File: src/rtl/spike_event_fifo.sv
// Turns non-zero classifier samples into timestamped spike events, applies a refractory
// window and buffers events in a FWFT FIFO. Optional per-class counters: SPIKE_STATS_EN.
module spike_event_fifo #(
  parameter int TS_WIDTH   = 16,
  parameter int REFRACT    = 4,
  parameter int FIFO_DEPTH = 8,
  parameter int CNT_WIDTH  = 8
) (
  input  logic                 clk,
  input  logic                 rst,
  input  logic                 nn_valid,
  input  logic [1:0]           nn_class,
  output logic                 ev_valid,
  input  logic                 ev_ready,
  output logic [1:0]           ev_class,
  output logic [TS_WIDTH-1:0]  ev_time,
  output logic                 fifo_full,
  output logic [CNT_WIDTH-1:0] overflow_cnt
`ifdef SPIKE_STATS_EN
  ,
  input  logic                 stat_clr,
  output logic [15:0]          stat_c1,
  output logic [15:0]          stat_c2,
  output logic [15:0]          stat_c3
`endif
);

  // state | meaning
  // IDLE  | eligible: next valid non-zero class becomes an event
  // REFR  | refractory: rcnt valid samples still to be ignored
  typedef enum logic {IDLE, REFR} state_t;

  localparam int AW = $clog2(FIFO_DEPTH);
  localparam int RW = (REFRACT > 0) ? $clog2(REFRACT + 1) : 1;

  state_t               state;
  logic [RW-1:0]        rcnt;
  logic [TS_WIDTH-1:0]  ts;
  logic [AW:0]          wr_ptr, rd_ptr;
  logic [1:0]           mem_class [FIFO_DEPTH];
  logic [TS_WIDTH-1:0]  mem_time  [FIFO_DEPTH];
  logic [1:0]           hold_class;
  logic [TS_WIDTH-1:0]  hold_time;
  logic                 empty, full, ev_gen, pop, push_ok, drop;

  assign empty   = (wr_ptr == rd_ptr);
  assign full    = (wr_ptr[AW] != rd_ptr[AW]) && (wr_ptr[AW-1:0] == rd_ptr[AW-1:0]);
  assign ev_gen  = nn_valid && (state == IDLE) && (nn_class != 2'd0);
  assign pop     = !empty && ev_ready;
  assign push_ok = ev_gen && (!full || pop);
  assign drop    = ev_gen && full && !pop;

  assign ev_valid  = !empty;
  assign fifo_full = full;
  // When empty, present the last popped head so the outputs stay stable.
  assign ev_class  = empty ? hold_class : mem_class[rd_ptr[AW-1:0]];
  assign ev_time   = empty ? hold_time  : mem_time[rd_ptr[AW-1:0]];

  always_ff @(posedge clk or negedge rst) begin
    if (!rst) begin
      state <= IDLE;
      rcnt  <= '0;
      ts    <= '0;
    end else if (nn_valid) begin
      ts <= ts + 1'b1;
      case (state)
        IDLE: begin
          if ((nn_class != 2'd0) && (REFRACT != 0)) begin
            state <= REFR;
            rcnt  <= RW'(REFRACT);
          end
        end
        REFR: begin
          // The sample reaching terminal count is itself ignored.
          if (rcnt == RW'(1)) state <= IDLE;
          rcnt <= rcnt - 1'b1;
        end
        default: state <= IDLE;
      endcase
    end
  end

  always_ff @(posedge clk) begin
    if (push_ok) begin
      mem_class[wr_ptr[AW-1:0]] <= nn_class;
      mem_time[wr_ptr[AW-1:0]]  <= ts;
    end
  end

  always_ff @(posedge clk or negedge rst) begin
    if (!rst) begin
      wr_ptr       <= '0;
      rd_ptr       <= '0;
      hold_class   <= '0;
      hold_time    <= '0;
      overflow_cnt <= '0;
    end else begin
      if (push_ok) wr_ptr <= wr_ptr + 1'b1;
      if (pop) begin
        rd_ptr     <= rd_ptr + 1'b1;
        hold_class <= mem_class[rd_ptr[AW-1:0]];
        hold_time  <= mem_time[rd_ptr[AW-1:0]];
      end
      if (drop && (overflow_cnt != {CNT_WIDTH{1'b1}}))
        overflow_cnt <= overflow_cnt + 1'b1;
    end
  end

`ifdef SPIKE_STATS_EN
  // Counts every generated event, dropped or not.
  always_ff @(posedge clk or negedge rst) begin
    if (!rst) begin
      stat_c1 <= '0;
      stat_c2 <= '0;
      stat_c3 <= '0;
    end else if (stat_clr) begin
      stat_c1 <= '0;
      stat_c2 <= '0;
      stat_c3 <= '0;
    end else if (ev_gen) begin
      case (nn_class)
        2'd1: if (stat_c1 != 16'hFFFF) stat_c1 <= stat_c1 + 1'b1;
        2'd2: if (stat_c2 != 16'hFFFF) stat_c2 <= stat_c2 + 1'b1;
        2'd3: if (stat_c3 != 16'hFFFF) stat_c3 <= stat_c3 + 1'b1;
        default: ;
      endcase
    end
  end
`endif

endmodule

File: config.mk
export PLATFORM = ihp-sg13g2
export DESIGN_NAME = spike_event_fifo
export DESIGN_NICKNAME = d
export VERILOG_FILES = /design/src/rtl/spike_event_fifo.sv
export SDC_FILE = /design/constraint.sdc
export NUM_CORES = 1
export LEC_CHECK = 0
export BUFFER_PORTS_ARGS = -buffer_cell sg13g2_buf_2
export CORE_UTILIZATION = 45
export DETAILED_ROUTE_END_ITERATION = 10
export REMOVE_ABC_BUFFERS = 1
export SYNTH_ARGS = -nofsm -noshare
export SYNTH_HDL_FRONTEND = slang
export SYNTH_SLANG_ARGS = --single-unit
export TNS_END_PERCENT = 50
File: constraint.sdc
create_clock -name clk -period 1.7 [get_ports clk]
set_clock_uncertainty 0.05 [all_clocks]
set_input_delay 0.085 -clock clk [delete_from_list [all_inputs] [get_ports clk]]
set_output_delay 0.085 -clock clk [all_outputs]
set_load 0.05 [all_outputs]
==> run_results.csv, run 1 <==
group,metric,value,unit
routing,drt-pass1-iter-count,6,
critical_path,start_kind,"flop",
critical_path,critPathMaxFanout,7,
placed_design,place_ws,0.0641,ns
critical_path,end_kind,"output pin",
layout,syn2layout_area_growth,19.3,%
critical_path,regToRegStartpoint,"rd_ptr[0]",
logic_synthesis,ys_seq_area_frac,0.565,
logic_synthesis,ys_warn_count,1,
placed_design,gp_congestion,0.462,
layout,fin_util,0.545,
die,ioPinCount,34,
die,rows,51,
routing,avgViaCountPerCell,6.01,
timing,max_slew_margin,0.882,
timing,hold_viol,0,
logic_synthesis,synth_xor_area_frac,0.0296,
grt,grt_antenna_before_repair,0,
logic_synthesis,ys_types,34,
timing,grt_setup_unrepaired,"true",
timing,setup_viol,0,
pwr,vdd_drop_max,26.9,mV
clock_network,cts_buffers,49,
layout,final_nets,1097,
logic_synthesis,synth_area_per_cell,21.2,um^2
grt,grt_usage,0.0826,
routing,vias,6582,
timing,worst_slew_pin_slew,0.296,ns
timing,period_share,0.949,
hold_path,min-delay-start,"nn_valid",
clock_network,cts.clk_slew.worst_paths,0.03,ns
grt,first_global_vias,6981,
critical_path,required,1.56,ns
routing,drtIter0Drc,362,
routing,drc,0,
timing,final.setup.tns,0,ns
routing,routedWlPerCell,29.5,um
timing,period_needed,1.61,ns
timing,drv_fanout,1,
clock_network,cts.sinks,198,
timing,max_clock_freq,620,MHz
clock_network,htree_levels,5,
critical_path,worst-setup-path-type,"flop to output pin",
grt,gr-total-overflow,0,
logic_synthesis,synthCells,811,
placed_design,numPortBuffers,33,
logic_synthesis,ys.flop_type,"dfrbpq_1",
pwr,power.total,17.4,mW
placed_design,dpl.hpwl,23.6,mm
grt,grt_pass1_wl,49.7,mm
die,start_util,0.457,
routing,ant_nets,0,
logic_synthesis,ys_ff_latch,198,
critical_path,crit_path_start,"rd_ptr[2]",
layout,layout-drive-gt1-share,0.137,
clock_network,cts_tree,"done",
die,core_area,37600,um^2
logic_synthesis,synth_compound_gate_area_share,0.0871,
logic_synthesis,synth_area,17200,um^2
timing,slew_violations,0,
timing,hold_slack,0.204,ns
die,tap_cells,0,
clock_network,clockRootBuffer,"buf_8",
die,die_x,230,um
run_status,outcome,"complete, but fails checks",
routing,routed_wl,32.3,mm
logic_synthesis,synth_comb_area_leader,"multiplexers",
critical_path,arrival,1.48,ns
hold_path,hold_path.class,"primary input to flop",
pwr,powerDensity,851,nW/um^2
die,dieHeight,230,um
run_status,violations,"fanout limit",
die,dieArea,53100,um^2
logic_synthesis,muxShareOfSynthArea,0.137,
clock_network,clk_path_buf_depth,3,
grt,grt_max_degree,17,
clock_network,insertion_delay,0.38,ns
pwr,p_leak,1210,nW
logic_synthesis,synth-simple-area-share,0.115,
timing,timing.final.ws_setup,0.0861,ns
run,cap_viol_max_count,0,
layout,diodes,0,
timing repair:
| item | in CTS | in global routing |
|---|---|---|
| setup buffers | 0 | 7 |
| gates cloned | 0 | 0 |
| resized for setup | 33 | 24 |
| hold endpoints to repair | 32 | 0 |
| endpoints found under the setup margin | 18 | 24 |
| hold buffers | 5 | 0 |
| pin swaps | 0 | 2 |
final timing paths:
check	cells past startpoint	end	slack [ns]
max in group asynchronous	4	hold_time[11]	0.77
max	7	ev_time[7]	0.09
max reg2reg	9	mem_class[4][1]	0.15
min	3	ts[0]	0.20
min in group asynchronous	2	hold_time[3]	0.26
min reg2reg	2	mem_time[3][9]	0.23
stage by stage:
stage          area, um^2  std cells
2_1_floorplan       17100        885
3_3_place_gp        18500       1028
3_5_place_dp        18500       1028
4_1_cts             20300       1088
5_1_grt             20500       1095
6_report            20500       1095
sequential cells by signal (all words and copies together) (netlist names):
| register | count |
|---|---|
| wr_ptr | 4 |
| hold_time | 16 |
| state | 1 |
| rcnt | 3 |
| mem_time | 128 |
| rd_ptr | 4 |
| hold_class | 2 |
| ts | 16 |
| mem_class | 16 |
| overflow_cnt | 8 |
Yosys cell counts (4+ instances only):
cell / instances / area [um^2]
mux2_1: 54 / 980
xnor2_1: 27 / 392
nor2_1: 4 / 29.0
nand2_1: 194 / 1410
xor2_1: 8 / 116
inv_1: 5 / 27.2
nand2b_1: 4 / 36.3
nand4_1: 8 / 87.1
buf_4: 16 / 232
nand3_1: 12 / 109
o21ai_1: 156 / 1420
mux4_1: 36 / 1370
dfrbpq_1: 198 / 9700
buf_1: 16 / 116
buf_8: 26 / 613
and2_1: 6 / 54.4
nor4_1: 8 / 87.1
buf_2: 10 / 90.7
cell type report:
type                    instances  area [um^2]
repair buffers                155         1830
clock buffers                  49         1500
flip-flops and latches        198         9700
clock inverters                 6         32.7
fillers                      1964        17100
multi-input cells             537         6330
inverters                       6         34.5
tie cells                     144         1050
power breakdown:
group | switching, mW | internal, mW
registers | 0.448 | 7.92
logic | 2.34 | 2.45
clock network | 1.45 | 2.81
total | 4.24 | 13.2
critical path, stage by stage, from the launching register on:
cell      delay [ns]
dfrbpq_1        0.19
buf_4           0.14
buf_8           0.10
buf_4           0.12
mux4_1          0.15
mux2_1          0.16
mux2_1          0.13
buf_4           0.11
per-layer routing:
layer   wire length, um  track usage
Metal2            16900        0.199
Metal3            14600        0.137
Metal4              772     0.000743
Metal5                0            0
kinds of logic (layout without fill, tap and decap cells):
logic type,Yosys count,in the layout
buffers and inverters,75,216
AND/OR/NAND/NOR,249,249
AO/OA/AOI/OAI,163,163
flip-flops,198,198
multiplexers,90,90
XOR/XNOR,35,35
other,1,144
layout by cell type, fill, tap and decap left out, drive strengths merged, types with 3 or more instances in the layout:
| cell | n |
|---|---|
| dfrbpq | 198 |
| nand2 | 194 |
| mux2 | 54 |
| xor2 | 8 |
| xnor2 | 27 |
| nor2 | 6 |
| inv | 12 |
| mux4 | 36 |
| a21oi | 3 |
| tiehi | 144 |
| nand3 | 12 |
| o21ai | 156 |
| nand4 | 8 |
| dlygate4sd3 | 5 |
| and2 | 6 |
| nand2b | 5 |
| nor4 | 9 |
| buf | 199 |
Note: power is estimated with default switching activity, not from simulation.
==> run 2: changes to the inputs <==
ABC_AREA = 1   (was not set)
PLACE_DENSITY = 0.72   (was not set)
SLEW_MARGIN = 20   (was not set)
==> run_results.csv, run 2 <==
group,metric,value,unit
run_status,outcome,"complete, but fails checks",
run_status,violations,"fanout limit, setup timing",
layout,final_common_cell,"nand2_1",
pwr,vdd_drop_max,23.6,mV
critical_path,cpPeakStageDelay,0.22,ns
logic_synthesis,ys_seq_area_frac,0.593,
timing,slew_violations,0,
timing,drv_fanout,1,
grt,first_global_vias,7544,
hold_path,hold_path.class,"flop to flop",
clock_network,clk_path_buf_depth,3,
layout,nFillCells,1807,
die,die_x,226,um
logic_synthesis,muxShareOfSynthArea,0.00222,
logic_synthesis,synth_xor_area_frac,0.0213,
grt,grt_antenna_before_repair,0,
layout,fin_area,21500,um^2
critical_path,regToRegStartpoint,"rd_ptr[0]",
routing,routed-wl-metal3,12.8,mm
layout,largest_reg_flops,128,
hold_path,whs_path_depth,2,
critical_path,crit_top_cell,"buf_16",
die,start_util,0.456,
logic_synthesis,ys_warn_count,1,
layout,multi_input_area,5820,um^2
routing,drtIter0Drc,432,
timing,max_slew_margin,0.885,
placed_design,dpl.hpwl,22.1,mm
logic_synthesis,synth_compound_gate_area_share,0.158,
timing,hold_slack,0.232,ns
layout,seq_area,9710,um^2
critical_path,critPathSlowestCell,"dfrbpq_2",
layout,diodes,0,
timing,setup_viol,5,
clock_network,insertion_delay,0.37,ns
clock_network,cts.clk_slew.worst_paths,0.03,ns
timing,worst_slew_pin_slew,0.288,ns
critical_path,cp_cell_sequence,"buf_1 -> nor2_2 -> nor4_2 -> nand2_2 -> buf_8 -> buf_16 -> buf_16 -> o21ai_1 -> buf_4",
die,core_area,35900,um^2
critical_path,end_kind,"output pin",
logic_synthesis,synthCells,964,
timing,period_share,1.01,
die,dieArea,50900,um^2
logic_synthesis,yosys.area.top_type,"dfrbpq_1",
routing,drc,0,
clock_network,clockRootBuffer,"buf_8",
layout,most-common-layout-cells,"nand2_1, dfrbpq_1, o21ai_1",
timing,max_clock_freq,583,MHz
clock_network,cts_buffers,49,
hold_path,min_to,"mem_time[1][15]",
pwr,p_sw_frac,0.280,
routing,dr_wl_metal4,969,um
die,dieHeight,226,um
placed_design,numPortBuffers,33,
critical_path,worst-setup-path-type,"flop to output pin",
pwr,p_clk_frac,0.219,
pwr,pwr-share-comb,0.331,
pwr,seqPwrFrac,0.449,
layout,syn2layout_area_growth,31.4,%
logic_synthesis,ys_types,28,
layout,fin_util,0.599,
layout,layout-drive-gt1-share,0.152,
hold_path,min-delay-start,"mem_time[1][15]",
logic_synthesis,ys.flop_type,"dfrbpq_1",
die,ioPinCount,34,
placed_design,place_area,18500,um^2
die,rows,50,
pwr,internal-power,13.8,mW
critical_path,r2r-end,"hold_time[4]",
pwr,powerDensity,894,nW/um^2
critical_path,start_kind,"flop",
logic_synthesis,yosysMostFrequentCell,"nand2_1",
pwr,p_leak,1060,nW
clock_network,cts.sinks,198,
critical_path,arrival,1.58,ns
logic_synthesis,synth-simple-area-share,0.170,
clock_network,cts_tree,"done",
grt,grt_max_degree,17,
grt,gr-total-overflow,0,
clock_network,htree_levels,5,
logic_synthesis,netlist_top_cells_count,"nand2_1, dfrbpq_1, o21ai_1",
grt,grt_usage,0.0815,
die,tap_cells,0,
layout,final_nets,1332,
logic_synthesis,netlist.area_leader.share,0.593,
routing,routed_wl,31.7,mm
routing,drt-pass1-iter-count,4,
grt,grt_pass1_wl,49.0,mm
timing,period_needed,1.71,ns
placed_design,gp_congestion,0.443,
pwr,switchingPower,5.39,mW
logic_synthesis,synth_area_leaders,"dfrbpq_1, o21ai_1, nand2_1",
critical_path,critPathMaxFanout,7,
critical_path,regToRegSetupSlack,0,ns
run,cap_viol_max_count,0,
logic_synthesis,synth_comb_area_leader,"simple AND/OR/NAND/NOR gates",
logic_synthesis,ys_ff_latch,198,
timing,timing.final.ws_setup,-0.0144,ns
timing,grt_setup_unrepaired,"true",
routing,wirelength_metal2,17.9,mm
routing,avgViaCountPerCell,5.67,
routing,routedWlPerCell,23.9,um
critical_path,r2r_cells,16,
logic_synthesis,synth_area_per_cell,17.0,um^2
routing,vias,7544,
timing,hold_viol,0,
critical_path,required,1.56,ns
routing,ant_nets,0,
logic_synthesis,synth_area,16400,um^2
[run 2: how the worst max path moves through the flow]
| stage | startpoint | end | slack (ns) | depth (start not counted) |
|---|---|---|---|---|
| 4_1_cts | rd_ptr[1] | ev_time[0] | -0.03 | 10 |
| 3_3_place_gp | wr_ptr[0] | mem_time[1][6] | 0.04 | 10 |
| 6_report | rd_ptr[0] | ev_time[2] | -0.01 | 9 |
| 3_5_place_dp | wr_ptr[1] | mem_time[1][6] | -0.008 | 9 |
| 5_1_grt | rd_ptr[0] | hold_time[4] | -0.13 | 16 |
| 2_1_floorplan | rd_ptr[0] | rd_ptr[2] | -1.26 | 8 |
[run 2: critical path: cells and delay by family (launching register included)]
family	cells	cell delay [ns]
AO/OA/AOI/OAI	1	0.12
flip-flops	1	0.22
buffers and inverters	5	0.54
AND/OR/NAND/NOR	3	0.32
[run 2: repair_timing]
| item | 4_1_cts | 5_1_grt |
|---|---|---|
| gates resized for setup | 66 | 75 |
| setup buffers | 31 | 35 |
| pin swaps | 17 | 47 |
| endpoints found under the hold margin | 21 | 0 |
| setup endpoints to repair | 23 | 131 |
| hold buffers | 6 | 0 |
[run 2: kinds of logic (layout without fill, tap and decap cells)]
logic type,count (synthesis),after routing
buffers and inverters,130,353
AOI/OAI and AO/OA,262,262
xor gates and xnor gates,24,24
DFF,198,198
other,1,144
muxes,2,2
and+or+nand+nor,347,347
[run 2: metrics by stage]
step                      cells  worst slack [ns]  TNS [ns]  power (mW)
final                      1330           -0.0144   -0.0394        19.2
after global routing       1330            -0.134     -2.32        20.1
after CTS                  1303           -0.0259    -0.131        18.4
after detailed placement   1211          -0.00754   -0.0276        13.4
after global placement     1211            0.0369         0        13.3
after floorplan            1041             -1.26   -218.57        11.6
[run 2: area by class of cell]
type                       count  area share
timing repair buffer         234       0.141
clock inverter                 6     0.00152
clock buffer                  49      0.0699
tie                          144      0.0486
sequential                   198       0.451
multi-input combinational    635       0.271
inverter                      64      0.0170
[run 2: layer usage]
metal,vias to the layer above,share of wire,global-route usage
Metal2,3396,0.57,0.210
Metal1,3985,-,-
Metal3,159,0.40,0.124
Metal5,-,0.00082,0
Metal4,4,0.031,0.000860
[run 2: power groups by stage]
stage / logic (mW) / clock network (mW) / registers (mW)
after global routing: 6.94 / 4.46 / 8.73
after floorplan: 3.01 / 0 / 8.63
after detailed placement: 4.77 / 0 / 8.67
after global placement: 4.68 / 0 / 8.64
after CTS: 5.50 / 4.25 / 8.63
final: 6.37 / 4.22 / 8.64
==> run 3: changes to the inputs <==
TNS_END_PERCENT = 1   (was 50)
==> run_results.csv, run 3 (synthesis results as in run 2) <==
group,metric,value,unit
run_status,outcome,"complete, but fails checks",
run_status,violations,"fanout limit, setup timing",
layout,layout-drive-gt1-share,0.138,
critical_path,start_kind,"flop",
clock_network,htree_levels,5,
layout,final_nets,1299,
die,start_util,0.456,
clock_network,clockRootBuffer,"buf_8",
layout,diodes,0,
grt,grt_usage,0.0809,
layout,final_cells,1297,
timing,hold_viol,0,
routing,drt-pass1-iter-count,4,
die,dieHeight,226,um
clock_network,clk_path_buf_depth,3,
timing,period_share,1.04,
layout,final_common_cell,"nand2_1",
layout,syn2layout_area_growth,26.8,%
layout,largest_reg_flops,128,
placed_design,dpl.hpwl,22.1,mm
clock_network,cts_tree,"done",
timing,worst_slew_pin_slew,0.335,ns
layout,nFillCells,1874,
timing,timing.final.ws_setup,-0.0682,ns
timing,drv_fanout,1,
critical_path,required,1.88,ns
pwr,vdd_drop_max,18.2,mV
die,tap_cells,0,
die,die_x,226,um
hold_path,min-delay-start,"mem_time[1][15]",
clock_network,cts_buffers,49,
critical_path,critPathMaxFanout,5,
critical_path,arrival,1.95,ns
grt,grt_max_degree,17,
routing,drtIter0Drc,428,
timing,period_needed,1.77,ns
routing,vias,7384,
die,dieArea,50900,um^2
die,ioPinCount,34,
critical_path,regToRegStartpoint,"rd_ptr[1]",
timing,grt_setup_unrepaired,"true",
clock_network,cts.sinks,198,
routing,ant_nets,0,
pwr,p_leak,1090,nW
routing,drc,0,
grt,first_global_vias,7515,
critical_path,crit_path_start,"rd_ptr[1]",
timing,max_clock_freq,566,MHz
timing,max_slew_margin,0.866,
die,core_area,35900,um^2
timing,slew_violations,0,
critical_path,end_kind,"flop",
clock_network,insertion_delay,0.37,ns
timing,setup_viol,4,
hold_path,hold_path.class,"flop to flop",
grt,grt_pass1_wl,48.6,mm
grt,gr-total-overflow,0,
placed_design,place_inst,1211,
grt,grt_antenna_before_repair,0,
routing,routed_wl,30.8,mm
routing,routedWlPerCell,23.7,um
die,rows,50,
pwr,power.total,18.4,mW
placed_design,numPortBuffers,33,
critical_path,worst-setup-path-type,"flop to flop",
run,cap_viol_max_count,0,
routing,avgViaCountPerCell,5.69,
clock_network,cts.clk_slew.worst_paths,0.03,ns
pwr,powerDensity,885,nW/um^2
placed_design,gp_congestion,0.443,
layout,most-common-layout-cells,"nand2_1, dfrbpq_1, o21ai_1",
==> run 3: cell count changes in the layout (fill, tap and decap cells not counted), sizes merged <==
cell | previous run | this run
buf | 277 | 244
==> run 3: critical path, stage by stage, from the launching register on <==
cell      delay (ns)
dfrbpq_2        0.20
buf_8           0.08
inv_2           0.03
nor2_2          0.12
buf_8           0.12
buf_8           0.08
a221oi_1        0.07
a22oi_1         0.15
buf_1           0.10
buf_1           0.07
buf_1           0.07
buf_1           0.08
buf_1           0.06
buf_1           0.06
buf_1           0.06
buf_1           0.06
buf_1           0.06
nand2_1         0.05
o21ai_1         0.06
==> run 3: layer usage <==
metal   vias to the layer above  track usage  wire, um
Metal1                     3916            -         -
Metal2                     3321        0.208     16900
Metal3                      147        0.124     12800
Metal4                        0     0.000860      1020
Metal5                        -            0         0
==> run 3: timing repair <==
action,in CTS,in global routing
hold buffers,6,0
endpoints found under the hold margin,21,0
setup buffers,23,2
pin swaps,15,7
endpoints found under the setup margin,23,130
gates resized for setup,67,11
==> run 3: stage by stage <==
step	hold WS [ns]	setup WS (ns)	TNS, ns	cell area, um^2	utilization
2_1_floorplan	0.108	-1.26	-218.57	16800	-
3_3_place_gp	0.224	0.0369	0	18500	0.516
3_5_place_dp	0.229	-0.00754	-0.0276	18500	0.516
4_1_cts	0.236	-0.0259	-0.128	20700	0.575
5_1_grt	0.246	-0.156	-5.82	20800	0.578
6_report	0.232	-0.0682	-0.101	20800	0.578
==> run 3: area by class of cell <==
| class | instances | area [um^2] | area share |
|---|---|---|---|
| tie | 144 | 1050 | 0.0504 |
| clock buffer | 49 | 1500 | 0.0725 |
| clock inverter | 6 | 32.7 | 0.00157 |
| multi-input combinational | 635 | 5790 | 0.279 |
| sequential | 198 | 9700 | 0.468 |
| timing repair buffer | 201 | 2320 | 0.112 |
| inverter | 64 | 359 | 0.0173 |
==> run 3: where the power goes <==
| part | switching [mW] | internal, mW | total (mW) |
|---|---|---|---|
| clock | 1.41 | 2.80 | 4.22 |
| sequential | 0.454 | 8.18 | 8.63 |
| combinational | 3.32 | 2.20 | 5.52 |
| total | 5.18 | 13.2 | 18.4 |
==> run 3: path summary, 6_finish.rpt <==
kind	end	cells past startpoint	slack (ns)
worst max-delay path	hold_time[14]	18	-0.07
worst min-delay path	mem_time[1][15]	2	0.23
worst max register to register	hold_time[14]	18	-0.07
worst min register to register	mem_time[1][15]	2	0.23
max in group asynchronous	hold_time[12]	4	0.78
min in group asynchronous	rcnt[0]	2	0.27
